**config.mk**
```make
export PLATFORM = asap7
export DESIGN_NAME = mc_controller_hs_flat
export DESIGN_NICKNAME = d
export VERILOG_FILES = /design/src/rtl/mc_controller_hs_pkg.sv /design/src/rtl/mc_controller_hs_if.sv /design/src/rtl/mc_controller_hs_branch_cond.sv /design/src/rtl/mc_controller_hs.sv /design/src/flat_wrapper.sv
export SDC_FILE = /design/constraint.sdc
export NUM_CORES = 1
export LEC_CHECK = 0
export BUFFER_PORTS_ARGS = -buffer_cell BUFx2_ASAP7_75t_R
export CORE_MARGIN = 2.5
export CORE_UTILIZATION = 40
export CORNER = BC
export CTS_CLUSTER_SIZE = 14
export DETAILED_ROUTE_END_ITERATION = 8
export PLACE_DENSITY = 0.62
export SETUP_SLACK_MARGIN = 50.0
export SKIP_LAST_GASP = 1
export SLEW_MARGIN = 10
export SYNTH_ARGS = -nofsm -noshare
export SYNTH_HDL_FRONTEND = slang
export SYNTH_SLANG_ARGS = --single-unit
```
**constraint.sdc**
```tcl
# times in ps, capacitances in fF
create_clock -name clk -period 475 [get_ports clk]
set_input_delay 71.25 -clock clk [delete_from_list [all_inputs] [get_ports clk]]
set_output_delay 71.25 -clock clk [all_outputs]
set_load 5 [all_outputs]
```
**src/rtl/mc_controller_hs_pkg.sv**
```systemverilog
// Shared types and constants for the multi-cycle RV32I/RV64I control FSM.
// The package also holds the opcode decoder used by the top-level FSM.
package mc_ctrl_pkg;

    typedef enum logic [3:0] {
        S_FETCH    = 4'd0,
        S_DECODE   = 4'd1,
        S_BR       = 4'd2,
        S_JAL      = 4'd3,
        S_JALR     = 4'd4,
        S_R_EX     = 4'd5,
        S_I_EX     = 4'd6,
        S_WB_ALU   = 4'd7,
        S_LUI      = 4'd8,
        S_AUIPC    = 4'd9,
        S_MEM_ADDR = 4'd10,
        S_LOAD     = 4'd11,
        S_STORE    = 4'd12,
        S_LOAD_WB  = 4'd13,
        S_TRAP     = 4'd14
    } state_e;

    typedef enum logic [2:0] {
        ALU_ADD   = 3'd0,
        ALU_SUB   = 3'd1,
        ALU_RTYPE = 3'd2,
        ALU_ITYPE = 3'd3
    } alu_op_e;

    localparam logic [6:0] OP_BRANCH = 7'b1100011;
    localparam logic [6:0] OP_JAL    = 7'b1101111;
    localparam logic [6:0] OP_JALR   = 7'b1100111;
    localparam logic [6:0] OP_RTYPE  = 7'b0110011;
    localparam logic [6:0] OP_ITYPE  = 7'b0010011;
    localparam logic [6:0] OP_LOAD   = 7'b0000011;
    localparam logic [6:0] OP_STORE  = 7'b0100011;
    localparam logic [6:0] OP_LUI    = 7'b0110111;
    localparam logic [6:0] OP_AUIPC  = 7'b0010111;

    localparam logic [2:0] F3_BEQ  = 3'b000;
    localparam logic [2:0] F3_BNE  = 3'b001;
    localparam logic [2:0] F3_BLT  = 3'b100;
    localparam logic [2:0] F3_BGE  = 3'b101;
    localparam logic [2:0] F3_BLTU = 3'b110;
    localparam logic [2:0] F3_BGEU = 3'b111;

    localparam logic [1:0] SRC_A_PC    = 2'd0;
    localparam logic [1:0] SRC_A_RS1   = 2'd1;
    localparam logic [1:0] SRC_A_OLDPC = 2'd2;

    localparam logic [1:0] SRC_B_RS2  = 2'd0;
    localparam logic [1:0] SRC_B_FOUR = 2'd1;
    localparam logic [1:0] SRC_B_IMM  = 2'd2;

    localparam logic [1:0] PC_SRC_ALU    = 2'd0;
    localparam logic [1:0] PC_SRC_ALUOUT = 2'd1;
    localparam logic [1:0] PC_SRC_JALR   = 2'd2;

    localparam logic [1:0] M2R_ALUOUT = 2'd0;
    localparam logic [1:0] M2R_MDR    = 2'd1;
    localparam logic [1:0] M2R_PC     = 2'd2;
    localparam logic [1:0] M2R_IMM    = 2'd3;

    // Execute state selected from DECODE; S_TRAP flags an unknown opcode.
    function automatic state_e decode_opcode(input logic [6:0] op, input logic en_ui);
        state_e nxt;
        case (op)
            OP_BRANCH: nxt = S_BR;
            OP_JAL:    nxt = S_JAL;
            OP_JALR:   nxt = S_JALR;
            OP_RTYPE:  nxt = S_R_EX;
            OP_ITYPE:  nxt = S_I_EX;
            OP_LOAD:   nxt = S_MEM_ADDR;
            OP_STORE:  nxt = S_MEM_ADDR;
            OP_LUI:    nxt = en_ui ? S_LUI : S_TRAP;
            OP_AUIPC:  nxt = en_ui ? S_AUIPC : S_TRAP;
            default:   nxt = S_TRAP;
        endcase
        return nxt;
    endfunction

endpackage

```
**src/rtl/mc_controller_hs_if.sv**
```systemverilog
// Decode-field, branch-flag, memory handshake and datapath-control bundle
// between the controller (slave side) and its environment (master side).
interface mc_controller_hs_if;
    logic [6:0] opcode;
    logic [2:0] funct3;
    logic       funct7_5;
    logic       zero;
    logic       lt;
    logic       ltu;
    logic       mem_ready;

    logic       pc_en;
    logic       iord;
    logic       mem_read;
    logic       mem_write;
    logic       ir_write;
    logic       reg_write;
    logic [1:0] alu_src_a;
    logic [1:0] alu_src_b;
    logic [2:0] alu_op;
    logic [1:0] pc_src;
    logic [1:0] mem_to_reg;
    logic [2:0] mem_funct;
    logic       trap;
    logic       bus_err;
    logic       illegal;

    modport slave (
        input  opcode, funct3, funct7_5, zero, lt, ltu, mem_ready,
        output pc_en, iord, mem_read, mem_write, ir_write, reg_write,
               alu_src_a, alu_src_b, alu_op, pc_src, mem_to_reg, mem_funct,
               trap, bus_err, illegal
    );

    modport master (
        output opcode, funct3, funct7_5, zero, lt, ltu, mem_ready,
        input  pc_en, iord, mem_read, mem_write, ir_write, reg_write,
               alu_src_a, alu_src_b, alu_op, pc_src, mem_to_reg, mem_funct,
               trap, bus_err, illegal
    );
endinterface

```
**src/rtl/mc_controller_hs_branch_cond.sv**
```systemverilog
// Branch-condition evaluator: funct3 selects the comparison; funct3 010/011
// are not branches and are reported as bad_funct.
module mc_branch_cond
    import mc_ctrl_pkg::*;
(
    input  logic [2:0] funct3_i,
    input  logic       zero_i,
    input  logic       lt_i,
    input  logic       ltu_i,
    output logic       taken_o,
    output logic       bad_funct_o
);

    // Condition select; a bad encoding never reports taken.
    always_comb begin
        taken_o     = 1'b0;
        bad_funct_o = 1'b0;
        case (funct3_i)
            F3_BEQ:  taken_o = zero_i;
            F3_BNE:  taken_o = ~zero_i;
            F3_BLT:  taken_o = lt_i;
            F3_BGE:  taken_o = ~lt_i;
            F3_BLTU: taken_o = ltu_i;
            F3_BGEU: taken_o = ~ltu_i;
            default: bad_funct_o = 1'b1;
        endcase
    end

endmodule

```
**src/rtl/mc_controller_hs.sv**
```systemverilog
// Multi-cycle RISC-V control FSM with ready/valid memory handshake, timeout
// and a sticky trap state for bus errors and illegal instructions.
module mc_controller_hs
    import mc_ctrl_pkg::*;
#(
    parameter int unsigned MAX_WAIT     = 15,
    parameter int unsigned WAIT_W       = 8,
    parameter bit          EN_LUI_AUIPC = 1'b1
) (
    input  logic                clk,
    input  logic                rst,
    mc_controller_hs_if.slave   ctrl
);

    localparam logic [WAIT_W-1:0] MAX_WAIT_C = WAIT_W'(MAX_WAIT);
    localparam logic [WAIT_W-1:0] WAIT_SAT_C = {WAIT_W{1'b1}};
    localparam logic [WAIT_W-1:0] WAIT_ONE_C = WAIT_W'(1);

    state_e            state_q, state_d;
    logic [WAIT_W-1:0] wait_cnt_q, wait_cnt_d;
    logic              bus_err_q, bus_err_d;
    logic              illegal_q, illegal_d;

    logic       mem_wait_s;
    logic       timeout_s;
    logic       taken_s;
    logic       bad_funct_s;
    logic       pc_en_s, iord_s, mem_read_s, mem_write_s, ir_write_s, reg_write_s;
    logic [1:0] alu_src_a_s, alu_src_b_s, pc_src_s, mem_to_reg_s;
    alu_op_e    alu_op_s;
    logic [2:0] mem_funct_s;
    logic       trap_s;
    logic       unused_funct7_s;

    // funct7_5 is consumed only by the external ALU controller.
    assign unused_funct7_s = ctrl.funct7_5;
    assign timeout_s       = (wait_cnt_q == MAX_WAIT_C);

    mc_branch_cond u_branch_cond (
        .funct3_i    (ctrl.funct3),
        .zero_i      (ctrl.zero),
        .lt_i        (ctrl.lt),
        .ltu_i       (ctrl.ltu),
        .taken_o     (taken_s),
        .bad_funct_o (bad_funct_s)
    );

    // Next-state, sticky-cause and datapath-control decode.
    always_comb begin
        state_d      = state_q;
        bus_err_d    = bus_err_q;
        illegal_d    = illegal_q;
        mem_wait_s   = 1'b0;
        pc_en_s      = 1'b0;
        iord_s       = 1'b0;
        mem_read_s   = 1'b0;
        mem_write_s  = 1'b0;
        ir_write_s   = 1'b0;
        reg_write_s  = 1'b0;
        alu_src_a_s  = SRC_A_PC;
        alu_src_b_s  = SRC_B_RS2;
        alu_op_s     = ALU_ADD;
        pc_src_s     = PC_SRC_ALU;
        mem_to_reg_s = M2R_ALUOUT;
        mem_funct_s  = 3'b000;
        trap_s       = 1'b0;
        case (state_q)
            S_FETCH: begin
                mem_read_s  = 1'b1;
                alu_src_b_s = SRC_B_FOUR;
                mem_wait_s  = 1'b1;
                if (ctrl.mem_ready) begin
                    ir_write_s = 1'b1;
                    pc_en_s    = 1'b1;
                    state_d    = S_DECODE;
                end else if (timeout_s) begin
                    state_d   = S_TRAP;
                    bus_err_d = 1'b1;
                end else begin
                    state_d = S_FETCH;
                end
            end
            S_DECODE: begin
                alu_src_a_s = SRC_A_OLDPC;
                alu_src_b_s = SRC_B_IMM;
                state_d     = decode_opcode(ctrl.opcode, EN_LUI_AUIPC);
                if (state_d == S_TRAP) begin
                    illegal_d = 1'b1;
                end else begin
                    illegal_d = illegal_q;
                end
            end
            S_BR: begin
                alu_src_a_s = SRC_A_RS1;
                alu_src_b_s = SRC_B_RS2;
                alu_op_s    = ALU_SUB;
                pc_src_s    = PC_SRC_ALUOUT;
                pc_en_s     = taken_s & ~bad_funct_s;
                if (bad_funct_s) begin
                    state_d   = S_TRAP;
                    illegal_d = 1'b1;
                end else begin
                    state_d = S_FETCH;
                end
            end
            S_JAL: begin
                mem_to_reg_s = M2R_PC;
                reg_write_s  = 1'b1;
                pc_src_s     = PC_SRC_ALUOUT;
                pc_en_s      = 1'b1;
                state_d      = S_FETCH;
            end
            S_JALR: begin
                alu_src_a_s  = SRC_A_RS1;
                alu_src_b_s  = SRC_B_IMM;
                pc_src_s     = PC_SRC_JALR;
                mem_to_reg_s = M2R_PC;
                reg_write_s  = 1'b1;
                pc_en_s      = 1'b1;
                state_d      = S_FETCH;
            end
            S_R_EX: begin
                alu_src_a_s = SRC_A_RS1;
                alu_src_b_s = SRC_B_RS2;
                alu_op_s    = ALU_RTYPE;
                state_d     = S_WB_ALU;
            end
            S_I_EX: begin
                alu_src_a_s = SRC_A_RS1;
                alu_src_b_s = SRC_B_IMM;
                alu_op_s    = ALU_ITYPE;
                state_d     = S_WB_ALU;
            end
            S_WB_ALU: begin
                mem_to_reg_s = M2R_ALUOUT;
                reg_write_s  = 1'b1;
                state_d      = S_FETCH;
            end
            S_LUI: begin
                mem_to_reg_s = M2R_IMM;
                reg_write_s  = 1'b1;
                state_d      = S_FETCH;
            end
            S_AUIPC: begin
                alu_src_a_s = SRC_A_OLDPC;
                alu_src_b_s = SRC_B_IMM;
                state_d     = S_WB_ALU;
            end
            S_MEM_ADDR: begin
                alu_src_a_s = SRC_A_RS1;
                alu_src_b_s = SRC_B_IMM;
                state_d     = (ctrl.opcode == OP_LOAD) ? S_LOAD : S_STORE;
            end
            S_LOAD: begin
                iord_s      = 1'b1;
                mem_read_s  = 1'b1;
                mem_funct_s = ctrl.funct3;
                mem_wait_s  = 1'b1;
                if (ctrl.mem_ready) begin
                    state_d = S_LOAD_WB;
                end else if (timeout_s) begin
                    state_d   = S_TRAP;
                    bus_err_d = 1'b1;
                end else begin
                    state_d = S_LOAD;
                end
            end
            S_STORE: begin
                iord_s      = 1'b1;
                mem_write_s = 1'b1;
                mem_funct_s = ctrl.funct3;
                mem_wait_s  = 1'b1;
                if (ctrl.mem_ready) begin
                    state_d = S_FETCH;
                end else if (timeout_s) begin
                    state_d   = S_TRAP;
                    bus_err_d = 1'b1;
                end else begin
                    state_d = S_STORE;
                end
            end
            S_LOAD_WB: begin
                mem_to_reg_s = M2R_MDR;
                reg_write_s  = 1'b1;
                mem_funct_s  = ctrl.funct3;
                state_d      = S_FETCH;
            end
            S_TRAP: begin
                trap_s  = 1'b1;
                state_d = S_TRAP;
            end
            default: begin
                // Corrupted state encoding: park safely in TRAP.
                state_d   = S_TRAP;
                illegal_d = 1'b1;
            end
        endcase
    end

    // Wait counter: runs only while an access stalls, cleared on any state change.
    always_comb begin
        if (state_d != state_q) begin
            wait_cnt_d = '0;
        end else if (mem_wait_s && !ctrl.mem_ready && (wait_cnt_q != WAIT_SAT_C)) begin
            wait_cnt_d = wait_cnt_q + WAIT_ONE_C;
        end else begin
            wait_cnt_d = wait_cnt_q;
        end
    end

    // State, wait counter and sticky trap-cause registers.
    always_ff @(posedge clk) begin
        if (rst) begin
            state_q    <= S_FETCH;
            wait_cnt_q <= '0;
            bus_err_q  <= 1'b0;
            illegal_q  <= 1'b0;
        end else begin
            state_q    <= state_d;
            wait_cnt_q <= wait_cnt_d;
            bus_err_q  <= bus_err_d;
            illegal_q  <= illegal_d;
        end
    end

    assign ctrl.pc_en      = pc_en_s;
    assign ctrl.iord       = iord_s;
    assign ctrl.mem_read   = mem_read_s;
    assign ctrl.mem_write  = mem_write_s;
    assign ctrl.ir_write   = ir_write_s;
    assign ctrl.reg_write  = reg_write_s;
    assign ctrl.alu_src_a  = alu_src_a_s;
    assign ctrl.alu_src_b  = alu_src_b_s;
    assign ctrl.alu_op     = alu_op_s;
    assign ctrl.pc_src     = pc_src_s;
    assign ctrl.mem_to_reg = mem_to_reg_s;
    assign ctrl.mem_funct  = mem_funct_s;
    assign ctrl.trap       = trap_s;
    assign ctrl.bus_err    = bus_err_q;
    assign ctrl.illegal    = illegal_q;

endmodule

```
**src/flat_wrapper.sv**
```systemverilog
// flat-port wrapper written by rule: the top's interface ports become plain ports
module mc_controller_hs_flat import mc_ctrl_pkg::*;
#(
    parameter int unsigned MAX_WAIT     = 15,
    parameter int unsigned WAIT_W       = 8,
    parameter bit          EN_LUI_AUIPC = 1'b1
)
  (clk, rst, ctrl_opcode, ctrl_funct3, ctrl_funct7_5, ctrl_zero, ctrl_lt, ctrl_ltu, ctrl_mem_ready, ctrl_pc_en, ctrl_iord, ctrl_mem_read, ctrl_mem_write, ctrl_ir_write, ctrl_reg_write, ctrl_alu_src_a, ctrl_alu_src_b, ctrl_alu_op, ctrl_pc_src, ctrl_mem_to_reg, ctrl_mem_funct, ctrl_trap, ctrl_bus_err, ctrl_illegal);
  mc_controller_hs_if ctrl_i ();
  input  logic clk;
  input  logic rst;
  input wire logic [$bits(ctrl_i.opcode)-1:0] ctrl_opcode;
  input wire logic [$bits(ctrl_i.funct3)-1:0] ctrl_funct3;
  input wire logic [$bits(ctrl_i.funct7_5)-1:0] ctrl_funct7_5;
  input wire logic [$bits(ctrl_i.zero)-1:0] ctrl_zero;
  input wire logic [$bits(ctrl_i.lt)-1:0] ctrl_lt;
  input wire logic [$bits(ctrl_i.ltu)-1:0] ctrl_ltu;
  input wire logic [$bits(ctrl_i.mem_ready)-1:0] ctrl_mem_ready;
  output wire logic [$bits(ctrl_i.pc_en)-1:0] ctrl_pc_en;
  output wire logic [$bits(ctrl_i.iord)-1:0] ctrl_iord;
  output wire logic [$bits(ctrl_i.mem_read)-1:0] ctrl_mem_read;
  output wire logic [$bits(ctrl_i.mem_write)-1:0] ctrl_mem_write;
  output wire logic [$bits(ctrl_i.ir_write)-1:0] ctrl_ir_write;
  output wire logic [$bits(ctrl_i.reg_write)-1:0] ctrl_reg_write;
  output wire logic [$bits(ctrl_i.alu_src_a)-1:0] ctrl_alu_src_a;
  output wire logic [$bits(ctrl_i.alu_src_b)-1:0] ctrl_alu_src_b;
  output wire logic [$bits(ctrl_i.alu_op)-1:0] ctrl_alu_op;
  output wire logic [$bits(ctrl_i.pc_src)-1:0] ctrl_pc_src;
  output wire logic [$bits(ctrl_i.mem_to_reg)-1:0] ctrl_mem_to_reg;
  output wire logic [$bits(ctrl_i.mem_funct)-1:0] ctrl_mem_funct;
  output wire logic [$bits(ctrl_i.trap)-1:0] ctrl_trap;
  output wire logic [$bits(ctrl_i.bus_err)-1:0] ctrl_bus_err;
  output wire logic [$bits(ctrl_i.illegal)-1:0] ctrl_illegal;
  assign ctrl_i.opcode = ctrl_opcode;
  assign ctrl_i.funct3 = ctrl_funct3;
  assign ctrl_i.funct7_5 = ctrl_funct7_5;
  assign ctrl_i.zero = ctrl_zero;
  assign ctrl_i.lt = ctrl_lt;
  assign ctrl_i.ltu = ctrl_ltu;
  assign ctrl_i.mem_ready = ctrl_mem_ready;
  assign ctrl_pc_en = ctrl_i.pc_en;
  assign ctrl_iord = ctrl_i.iord;
  assign ctrl_mem_read = ctrl_i.mem_read;
  assign ctrl_mem_write = ctrl_i.mem_write;
  assign ctrl_ir_write = ctrl_i.ir_write;
  assign ctrl_reg_write = ctrl_i.reg_write;
  assign ctrl_alu_src_a = ctrl_i.alu_src_a;
  assign ctrl_alu_src_b = ctrl_i.alu_src_b;
  assign ctrl_alu_op = ctrl_i.alu_op;
  assign ctrl_pc_src = ctrl_i.pc_src;
  assign ctrl_mem_to_reg = ctrl_i.mem_to_reg;
  assign ctrl_mem_funct = ctrl_i.mem_funct;
  assign ctrl_trap = ctrl_i.trap;
  assign ctrl_bus_err = ctrl_i.bus_err;
  assign ctrl_illegal = ctrl_i.illegal;
  mc_controller_hs #(.MAX_WAIT(MAX_WAIT), .WAIT_W(WAIT_W), .EN_LUI_AUIPC(EN_LUI_AUIPC)) u_core (.clk(clk), .rst(rst), .ctrl(ctrl_i));
endmodule
```
# Word-level counts from Yosys, hierarchy flattened
# Index checks and enable logic that the tools add are counted.
[word_totals]
register_bits = 14
inputBits = 17
word_cells = 97
[op_classes]
add_sub_neg = 1
n_eq_ne = 34
n_mux = 30
bitwise = 6
reduce_logical = 22
[ops]
columns = ["op", "n"]
rows = [
  ["$pmux 4 s8", 2],
  ["$eq 4x4->1 const B", 8],
  ["$mux 4", 6],
  ["$eq 7x6->1 const B", 3],
  ["$eq 7x7->1 const B", 3],
  ["$eq 4x3->1 const B", 4],
  ["$reduce_or 5->1", 3],
  ["$eq 7x5->1 const B", 2],
  ["$reduce_or 2->1", 7],
  ["$reduce_or 13->1", 1],
  ["$eq 3x3->1 const B", 4],
  ["$pmux 2 s2", 3],
  ["$pmux 2 s3", 2],
  ["$mux 1", 10],
  ["$mux 3", 3],
  ["$reduce_or 3->1", 3],
  ["$add 8x1->8 const B", 1],
  ["$eq 4x2->1 const B", 2],
  ["$eq 8x4->1 const B", 1],
  ["$ne 8x8->1 const B", 1],
  ["$eq 7x2->1 const B", 1],
  ["$pmux 1 s3", 2],
  ["$pmux 1 s6", 1],
  ["$reduce_and 3->1", 2],
  ["other kinds (13)", 18],
]

# Longest topological paths before layout
# Gate-level depths: netlist of run 1.
[logic_depth]
depth_word = 7
depth_mapped = 9
ltp_nobuf = 7

# Modules after synthesis
# Synthesis of run 1 repeated with hierarchy kept, for this count alone.
[unflattened]
cells_unflattened = 192
area_unflattened_um2 = 22.424
[by_module_without_submodules]
columns = ["module", "n_inst", "cells_per_inst", "area_each_um2"]
rows = [
  ["mc_controller_hs", 1, 181, 21.228],
  ["mc_branch_cond", 1, 11, 1.196],
]

# Least setup slack after synthesis of run 1
# No wires, ideal clock.
[synth_timing]
path_kind = "input port to flip-flop"
start = "input ctrl_mem_ready"
end = "register u_core.wait_cnt_q[2]"
t_arrival_ps = 256.6
t_required_ps = 459.9
setup_slack_ps = 203.3
path_stages = 8
path_cell_list = "BUFx2 -> INVx1 -> AND5x1 -> AO222x2 -> OR4x1 -> XNOR2x2 -> AND5x2 -> OA21x2"
[synth_between]
elab_chain_len = 4
[synth_rtl]
columns = ["item", "line", "text"]
rows = [
  ["start, declared", "flat_wrapper.sv:18", "input wire logic [$bits(ctrl_i.mem_ready)-1:0] ctrl_mem_ready;"],
  ["$mux 4 (on tied branches)", "mc_controller_hs.sv:72, mc_controller_hs.sv:159, mc_controller_hs.sv:173", ""],
  ["$pmux 4 s8", "mc_controller_hs.sv:67", "case (state_q)"],
  ["$ne 4x4->1", "mc_controller_hs.sv:202", "if (state_d != state_q) begin"],
  ["$reduce_or 2->1 (no line)", "-", ""],
  ["end signal, assigned", "mc_controller_hs.sv:220", "wait_cnt_q <= wait_cnt_d;"],
  ["end, declared", "mc_controller_hs.sv:20", "logic [WAIT_W-1:0] wait_cnt_q, wait_cnt_d;"],
]
# Parallel ways exist; a longest one is shown, timed or not.
# A chain may end at the register's enable or synchronous reset.

# Final worst setup path of run 1
[layout_timing]
start = "register u_core.state_q[1]"
end = "output ctrl_mem_funct[1]"
[layout_between]
elab_chain_len = 3
[layout_rtl]
columns = ["item", "line", "text"]
rows = [
  ["start, declared", "mc_controller_hs.sv:19", "state_e state_q, state_d;"],
  ["start signal, assigned", "mc_controller_hs.sv:219", "state_q <= state_d;"],
  ["$eq 4x4->1", "mc_controller_hs.sv:67", ""],
  ["$reduce_or 3->1 (no line) (*)", "-", ""],
  ["$mux 3 (*)", "mc_controller_hs.sv:67", ""],
  ["end, declared", "flat_wrapper.sv:30", "output wire logic [$bits(ctrl_i.mem_funct)-1:0] ctrl_mem_funct;"],
]
# Mark *: on every way between the ends. The rest lies on a longest branch, timed or not.

==> out/qor.csv, run 1 <==
metric,value,unit
slack_of_the_worst_reg_to_reg_path,173,ps
grt-busiest-layer,M3,
fin_worst_skew,2.71,ps
grt_usage,3.87,%
die_w,12.4,um
finalWeightedCongestion,0.514,
synth-compound-area-share,18.5,%
final-max-slew-violation-count,0,
grt_util_m2,7.40,%
m4_usage,1.26,%
start_util,42.3,%
drc_errors,0,
clkSinkCount,14,
cts_tree,built,
clk_latency,32,ps
root_buffer,BUFx2,
layout-drive-gt1-share,44.5,%
fin_setup_tns,0,ps
worst-setup-path-type,flip-flop to output pin,
synthesis.area,21.6,um2
yosys_cell_types,35,
fin_hold_ws,45.4,ps
area_growth_syn_to_layout,15.2,%
avgSynthCellArea,0.112,um2
worstHoldPathType,input port to flip-flop,
htree_levels,1,
cts_resized,0,
hold_path_depth,2,
cp_max_fo,19,
syn_nets,210,
yosys.area_share.adder,0,%
maxSlewHeadroom,65.9,%
rsz0062_at_grt,false,
crit_path_max_incr_delay,77,ps
postRouteAntennaNets,0,
post-route-min-period,335,ps
first_pass_iters,4,
largest_net_degree_at_the_start_of_global_routing,20,
post_drt_wl_per_cell,1.81,um
hold_buffers,0,
worstPathCellList,INVx1 -> AND3x1 -> AO21x1 -> AND2x2 -> AND2x2 -> BUFx2,
first_drt_iteration_drcs,43,
worst_ep_arrival_time,264,ps
power.leakage,17.0,nW
clkTransAtPathRegs,20,ps
cts-buffers-inserted,3,
hold_start,rst,
worst_r2r_path_depth,7,
end_kind,output pin,
tightestPinTransition,109,ps
routed_wl,493,um
yosysSeqAreaShare,18.9,%
final_core_utilization,48.7,%
max-vdd-ir-drop,1.48,mV
ioPinCount,40,
setup.worst_path.start_class,flip-flop,
placement_rows,26,
m4_length,34,um
globalRoutem3Util,7.94,%
outcome,finished clean,
cpMaxStageDelayCell,DFFHQNx1,
largest_family_of_logic_cells_by_synthesized_area,simple AND/OR/NAND/NOR gates,
timing.rr.start,u_core.state_q[0]$_SDFF_PP0_,
finalSetupViolCount,0,
vias,1813,
netlist_instances,193,
via_per_inst,6.67,
fmaxAchievable,2.98,GHz
placed_area,24.6,um2
ys.warnings.count,1,
power,0.240,mW
placeableCoreArea,51.2,um2
post_cts.repair.setup_buffers,0,
final_cell_mix,"40 x BUFx2, 21 x AND3x1, 20 x AND2x2",
die-height,12.4,um
maxCapViolCount,0,
synth-simple-area-share,44.2,%
reg2reg_to,u_core.wait_cnt_q[7]$_SDFFE_PP0P_,
min_period_over_period,70.6,%
synth_seq_cells,14,
die_area,153,um2
globalRoute.totalOverflow,0,
place.detailed.hpwl,396,um
m3_wirelength,244,um
grt_pass1_wl,788,um
ctsLongestPathBuffers,2,
fillers,303,
design.final.nets,238,
final_design_area_no_fill,24.9,um2
final_hold_viol_count,0,
grt_pass1_vias,1675,
worst_path_most_repeated_cell,AND2x2,
power.density_cell_area,9610,nW/um2
leading_cell_type_in_the_layout_fill_and_taps_excluded,BUFx2,
yosys.area_share.xor_xnor,8.97,%
m2_wirelength,167,um
critPathRequiredTime,404,ps
hold-path-endpoint,u_core.state_q[3]$_SDFF_PP0_,
num_antenna_cells,0,
portBuffers,37,
worst max-delay path by stage:
stage | slack [ps] | cells after the start | from | endpoint
2_1_floorplan | 203 | 8 | ctrl_mem_ready | u_core.wait_cnt_q[2]$_SDFFE_PP0P_
3_3_place_gp | 171 | 7 | u_core.state_q[0]$_SDFF_PP0_ | u_core.wait_cnt_q[2]$_SDFFE_PP0P_
3_5_place_dp | 172 | 7 | u_core.state_q[0]$_SDFF_PP0_ | u_core.wait_cnt_q[7]$_SDFFE_PP0P_
4_1_cts | 142 | 6 | u_core.state_q[1]$_SDFF_PP0_ | ctrl_mem_funct[1]
5_1_grt | 131 | 6 | u_core.state_q[1]$_SDFF_PP0_ | ctrl_mem_funct[1]
6_report | 140 | 6 | u_core.state_q[1]$_SDFF_PP0_ | ctrl_mem_funct[1]
per-layer routing:
layer / part of all wire [%] / up-vias
M1: - / 732
M5: 9.5 / 0
M6: 0 / 0
M2: 34 / 952
M3: 49 / 91
M7: 0 / -
M4: 6.9 / 38
where the power goes:
part | switching, mW | leakage [nW] | internal, mW
Sequential | 0.0157 | 2.30 | 0.0518
Combinational | 0.0758 | 14.4 | 0.0675
Clock | 0.0151 | 0.217 | 0.0136
Total | 0.107 | 17.0 | 0.133
layout make-up:
cell class	instances	area, um2	share of cell area (%)
Multi-Input combinational cell	148	15.5	62.2
Tap cell	52	1.52	6.09
Timing Repair Buffer	37	2.70	10.8
Tie cell	1	0.0437	0.176
Clock buffer	4	0.335	1.35
Sequential cell	14	4.08	16.4
Inverter	16	0.744	2.98
critical path: cells and delay by family (launching register included):
family,cells,cell delay [ps]
AOI/OAI and AO/OA,1,12
buffers and inverters,2,72
and+or+nand+nor,3,62
DFF,1,77
through the flow:
step	setup WS (ps)	std cells
finish	140	272
global route	131	272
CTS	142	272
detailed placement	172	268
global placement	171	268
floorplan	203	193
synthesized netlist by cell type:
cell type	instances	share of area [%]
AND2x4	1	0.67
NAND2x1	8	3.2
BUFx2	8	2.7
AO21x1	11	4.5
INVx1	14	2.8
OR5x1	4	2.2
XNOR2x1	1	0.81
INVx2	1	0.27
OA21x2	8	3.8
AO22x1	1	0.61
AND5x1	1	0.54
OR4x1	9	4.2
BUFx3	3	1.2
NAND3x1	2	1.5
OR2x2	7	2.8
AND4x1	4	1.9
XNOR2x2	5	3.7
INVx3	1	0.34
AO32x1	4	2.2
NOR3x1	2	1.5
XOR2x2	6	4.5
DFFHQNx1	14	19
OA211x2	6	3.2
NOR2x1	12	4.9
BUFx4f	1	0.54
OR3x1	7	2.8
AND2x2	20	8.1
AOI22x1	1	0.67
TIELOx1	1	0.20
AND3x1	21	8.5
AO221x1	1	0.67
AND5x2	1	1.3
AO222x2	1	0.81
BUFx6f	2	1.3
AOI21x1	4	2.2
registers in the layout, summed over array words and instances (netlist names):
signal and cells:
u_core.ctrl.illegal 1, u_core.state_q 4, u_core.ctrl.bus_err 1, u_core.wait_cnt_q 8
logic make-up after synthesis:
kind of cell	after synthesis
AO/OA/AOI/OAI	37
XOR/XNOR	12
buffers and inverters	30
flip-flops	14
other	1
AND/OR/NAND/NOR	99
Note: power is estimated with default switching activity, not from simulation.
==> run 2: changes to the inputs <==
PLACE_DENSITY = 0.64   (was 0.62)
clock period = 300 ps   (was 475 ps; I/O delays follow)
==> run 2 against run 1 <==
Compared with the run above: wire length grew 4.3%; core utilization is 3.2 points higher; combinational power is 86% higher; sequential power rose by 36%; clock skew down 0.70 ps; hold slack worse by 25 ps; total power rose by 69%; global-route usage increased by 0.26 points; count of clock-buffer cells in the layout is the same; via count up 2.4%; critical path type is now flip-flop to flip-flop; highest routed layer unchanged.
==> out/qor.csv, run 2 (synthesized netlist as in run 1, its figures left out) <==
metric,value,unit
outcome,finished clean,
layout-drive-gt1-share,51.5,%
netSwitchingPower,0.175,mW
power.density_cell_area,15200,nW/um2
grt_usage,4.13,%
design.final.nets,255,
fmaxAchievable,4.09,GHz
tightestPinTransition,47.5,ps
drc_errors,0,
postRouteAntennaNets,0,
hold_buffers,0,
num_antenna_cells,0,
root_buffer,BUFx2,
area_growth_syn_to_layout,22.8,%
timing.rr.start,u_core.state_q[1]$_SDFF_PP0_,
critPathRequiredTime,325,ps
setup.worst_path.start_class,flip-flop,
final_cell_mix,"40 x BUFx2, 20 x AND2x2, 19 x AND3x1",
die-height,12.4,um
cp_max_fo,8,
leading_cell_type_in_the_layout_fill_and_taps_excluded,BUFx2,
finalSetupViolCount,0,
sw_frac_of_total,43.2,%
regMostFlops,u_core.wait_cnt_q,
vias,1857,
placement_rows,26,
final_hold_viol_count,0,
reg2reg_to,u_core.wait_cnt_q[7]$_SDFFE_PP0P_,
share_of_total_power_in_sequential_cells,22.8,%
ctsLongestPathBuffers,2,
power_frac_comb,65.9,%
clk_latency,32,ps
maxCapViolCount,0,
fin_worst_skew,2.02,ps
htree_levels,1,
fin_setup_tns,0,ps
hold_start,rst,
hold-path-endpoint,u_core.state_q[3]$_SDFF_PP0_,
cts-buffers-inserted,3,
worst_ep_arrival_time,270,ps
grt_pass1_vias,1683,
end_kind,flip-flop,
routed_wl,514,um
worstHoldPathType,input port to flip-flop,
post_drt_wl_per_cell,1.78,um
first_drt_iteration_drcs,65,
hold_path_depth,2,
max-vdd-ir-drop,2.81,mV
cts_tree,built,
top_regs,"u_core.wait_cnt_q (8), u_core.state_q (4)",
min_period_over_period,81.6,%
final_core_utilization,51.9,%
placeableCoreArea,51.2,um2
clockPowerShare,11.3,%
ioPinCount,40,
internal_power,0.229,mW
largest_register_ff_count,8,
worst-setup-path-type,flip-flop to flip-flop,
die_w,12.4,um
post-route-min-period,245,ps
die_area,153,um2
rsz0062_at_grt,true,
grt_pass1_wl,833,um
largest_net_degree_at_the_start_of_global_routing,19,
worst_r2r_path_depth,8,
final-max-slew-violation-count,0,
start_util,42.3,%
slack_of_the_worst_reg_to_reg_path,55,ps
via_per_inst,6.43,
portBuffers,37,
fillers,300,
place.detailed.hpwl,409,um
clkSinkCount,14,
globalRoute.totalOverflow,0,
finalWeightedCongestion,0.533,
clkTransAtPathRegs,19,ps
maxSlewHeadroom,85.2,%
power.leakage,19.2,nW
first_pass_iters,2,
==> run 2: cell types whose count changed in the layout (fill, tap and decap cells not counted), sizes merged <==
cell  change
BUF      +17
==> run 2: worst max-delay path by stage <==
| stage | startpoint | to | cells after the start |
|---|---|---|---|
| floorplan | u_core.state_q[3]$_SDFF_PP0_ | u_core.wait_cnt_q[2]$_SDFFE_PP0P_ | 7 |
| global placement | u_core.state_q[3]$_SDFF_PP0_ | u_core.wait_cnt_q[2]$_SDFFE_PP0P_ | 7 |
| detailed placement | u_core.state_q[3]$_SDFF_PP0_ | u_core.wait_cnt_q[2]$_SDFFE_PP0P_ | 7 |
| CTS | u_core.state_q[1]$_SDFF_PP0_ | u_core.wait_cnt_q[7]$_SDFFE_PP0P_ | 8 |
| global route | u_core.state_q[1]$_SDFF_PP0_ | u_core.wait_cnt_q[7]$_SDFFE_PP0P_ | 9 |
| finish | u_core.state_q[1]$_SDFF_PP0_ | u_core.wait_cnt_q[7]$_SDFFE_PP0P_ | 8 |
==> run 2: per-layer routing <==
metal | GRT usage (%) | vias to the layer above | routed length, um
M1 | - | 766 | -
M2 | 9.25 | 964 | 206
M3 | 7.42 | 105 | 221
M4 | 1.87 | 22 | 56
M5 | 1.64 | 0 | 29
M6 | 0 | 0 | 0
M7 | 0 | - | 0
==> run 2: final cells by class <==
class / count / area [um2] / area share (%)
flip-flops and latches: 14 / 4.13 / 15.5
multi-input cells: 148 / 15.5 / 58.5
repair buffers: 54 / 4.21 / 15.9
clock buffers: 4 / 0.335 / 1.26
tie cells: 1 / 0.0437 / 0.165
well taps: 52 / 1.52 / 5.71
inverters: 16 / 0.787 / 2.97
==> run 2: power by group through the flow <==
stage / Sequential (mW) / Combinational (mW) / Clock [mW]
after floorplan: 0.0897 / 0.217 / 0
after global placement: 0.0974 / 0.251 / 0
after detailed placement: 0.0972 / 0.251 / 0
after CTS: 0.0918 / 0.262 / 0.0463
after global routing: 0.0923 / 0.279 / 0.0491
final: 0.0920 / 0.266 / 0.0458
==> run 2: critical path, cell delays in order, from the launching register on <==
cell	delay (ps)
DFFHQNx2	51
BUFx3	17
NOR2x1	14
AND3x1	23
AO222x2	32
OR4x1	30
XNOR2x2	23
AND5x2	29
AND2x2	18
==> run 2: stage by stage <==
step / hold slack [ps] / worst slack, ps / power (mW) / instances / instance area (um2)
after floorplan: 39.7 / 52.7 / 0.307 / 193 / 21.6
after global placement: 46.1 / 29.4 / 0.349 / 276 / 25.3
after detailed placement: 46.0 / 29.6 / 0.348 / 276 / 25.3
after CTS: 20.0 / 50.6 / 0.400 / 285 / 26.1
after global routing: 19.2 / 49.6 / 0.420 / 289 / 26.6
final: 20.7 / 55.2 / 0.404 / 289 / 26.6
==> run 2: what timing repair did <==
item,4_1_cts,5_1_grt
pin swaps,1,3
setup buffers,5,4
gates resized for setup,5,4
setup endpoints to repair,15,12
==> run 3: changes to the inputs <==
clock period = 200 ps   (was 300 ps; I/O delays follow)
==> run 3 against run 2 <==
Compared with the run above: the flow now finishes with violations (setup timing); register-to-register slack got worse by 92 ps; sequential share of layout area decreased by 3.9 points; largest power group unchanged; critical path depth unchanged; critical endpoint is now u_core.wait_cnt_q[5]$_SDFFE_PP0P_; final area increased by 33%; via count increased by 17%; fmax increased by 3.3%; highest routed layer unchanged; global-route usage increased by 0.53 points; wire length increased by 25%.
==> out/qor.csv, run 3 (synthesized netlist as in run 1, its figures left out) <==
metric,value,unit
fillers,269,
fin_hold_ws,6.60,ps
maxSlewHeadroom,85.3,%
first_drt_iteration_drcs,36,
die_w,12.4,um
post_drt_wl_per_cell,1.84,um
setup.worst_path.start_class,flip-flop,
clkTransAtPathRegs,19,ps
clk_latency,32,ps
hold_buffers,0,
clkSinkCount,14,
placement_rows,26,
m2_wirelength,237,um
grt_pass1_wl,940,um
final-max-slew-violation-count,0,
layout-drive-gt1-share,64.2,%
power_frac_comb,75.8,%
tightestPinTransition,47.2,ps
slack_of_the_worst_reg_to_reg_path,-37,ps
post-route-min-period,237,ps
sw_frac_of_total,38.4,%
m3_wirelength,318,um
dp.cells,324,
worst_ep_arrival_time,262,ps
die-height,12.4,um
final_instance_count_excl_fillers,348,
cp_max_fo,8,
postRouteAntennaNets,0,
worstHoldPathType,input port to flip-flop,
finalWeightedCongestion,0.533,
design.final.nets,314,
fin_setup_tns,-587,ps
htree_levels,1,
first_pass_iters,3,
violations,setup timing,
leading_cell_type_in_the_layout_fill_and_taps_excluded,BUFx3,
placed_area,30.5,um2
largest_net_degree_at_the_start_of_global_routing,10,
power.leakage,30.9,nW
m4_length,56,um
clockPowerShare,8.3,%
fmaxAchievable,4.22,GHz
power.density_cell_area,23200,nW/um2
placeableCoreArea,51.2,um2
finalSetupViolCount,26,
maxCapViolCount,0,
start_util,42.3,%
globalRoute.totalOverflow,0,
fin_ws,-37.0,ps
largest_register_ff_count,8,
place_ws,-42.0,ps
portBuffers,37,
vias,2168,
regMostFlops,u_core.wait_cnt_q,
grt_pass1_vias,2012,
cts_tree,built,
area_growth_syn_to_layout,63.7,%
ioPinCount,40,
grt_usage,4.67,%
worst-setup-path-type,flip-flop to flip-flop,
fin_worst_skew,2.28,ps
ctsLongestPathBuffers,2,
final_design_area_no_fill,35.4,um2
die_area,153,um2
outcome,"finished, violations left",
netSwitchingPower,0.316,mW
final_core_utilization,69.2,%
rsz0062_at_grt,true,
min_period_over_period,119,%
drc_errors,0,
internal_power,0.507,mW
place.detailed.hpwl,464,um
routed_wl,640,um
final_cell_mix,"59 x BUFx3, 35 x BUFx6f, 20 x BUFx2",
via_per_inst,6.23,
max-vdd-ir-drop,5.48,mV
end_kind,flip-flop,
critPathRequiredTime,225,ps
power,0.823,mW
num_antenna_cells,0,
cts-buffers-inserted,3,
share_of_total_power_in_sequential_cells,15.9,%
final_hold_viol_count,0,
top_regs,"u_core.wait_cnt_q (8), u_core.state_q (4)",
root_buffer,BUFx2,
run 3: cell count changes in the layout (fill, tap and decap cells not counted), sizes merged:
cell,delta
BUF,+59
run 3: layout make-up:
type | instances | area, um2 | share of cell area, %
Tap cell | 52 | 1.52 | 4.28
Sequential cell | 14 | 4.11 | 11.6
Timing Repair Buffer | 113 | 11.7 | 33.2
Tie cell | 1 | 0.0437 | 0.124
Multi-Input combinational cell | 148 | 16.7 | 47.2
Clock buffer | 4 | 0.335 | 0.947
Inverter | 16 | 0.948 | 2.68
run 3: path summary, 6_finish.rpt:
path | start | end | depth (start not counted)
min | rst | u_core.state_q[3]$_SDFF_PP0_ | 2
max reg2reg | u_core.state_q[1]$_SDFF_PP0_ | u_core.wait_cnt_q[5]$_SDFFE_PP0P_ | 8
min reg2reg | u_core.ctrl.bus_err$_SDFFE_PP0P_ | u_core.ctrl.bus_err$_SDFFE_PP0P_ | 2
max | u_core.state_q[1]$_SDFF_PP0_ | u_core.wait_cnt_q[5]$_SDFFE_PP0P_ | 8
run 3: power by group through the flow:
| stage | clock (mW) | combinational [mW] | sequential [mW] |
|---|---|---|---|
| 6_report | 0.0679 | 0.624 | 0.131 |
| 5_1_grt | 0.0716 | 0.643 | 0.131 |
| 4_1_cts | 0.0682 | 0.585 | 0.131 |
| 3_5_place_dp | 0 | 0.487 | 0.136 |
| 3_3_place_gp | 0 | 0.487 | 0.136 |
| 2_1_floorplan | 0 | 0.361 | 0.135 |
run 3: layer usage:
metal | GRT usage, % | part of all wire [%] | vias up
M1 | - | - | 884
M2 | 10.2 | 37 | 1154
M3 | 9.20 | 50 | 108
M4 | 1.58 | 8.8 | 22
M5 | 1.53 | 4.4 | 0
M6 | 0 | 0 | 0
M7 | 0 | 0 | -
run 3: critical path, stage by stage, from the launching register on:
cell      delay (ps)
DFFHQNx2          48
BUFx6f            17
AND2x4            15
AND3x4            17
OA211x2           25
OR5x1             38
XNOR2x1           13
AND5x2            37
AND2x2            18
run 3: timing repair:
| item | 4_1_cts | 5_1_grt |
|---|---|---|
| pin swaps | 12 | 22 |
| resized for setup | 63 | 28 |
| setup endpoints to repair | 34 | 34 |
| setup buffers | 14 | 6 |
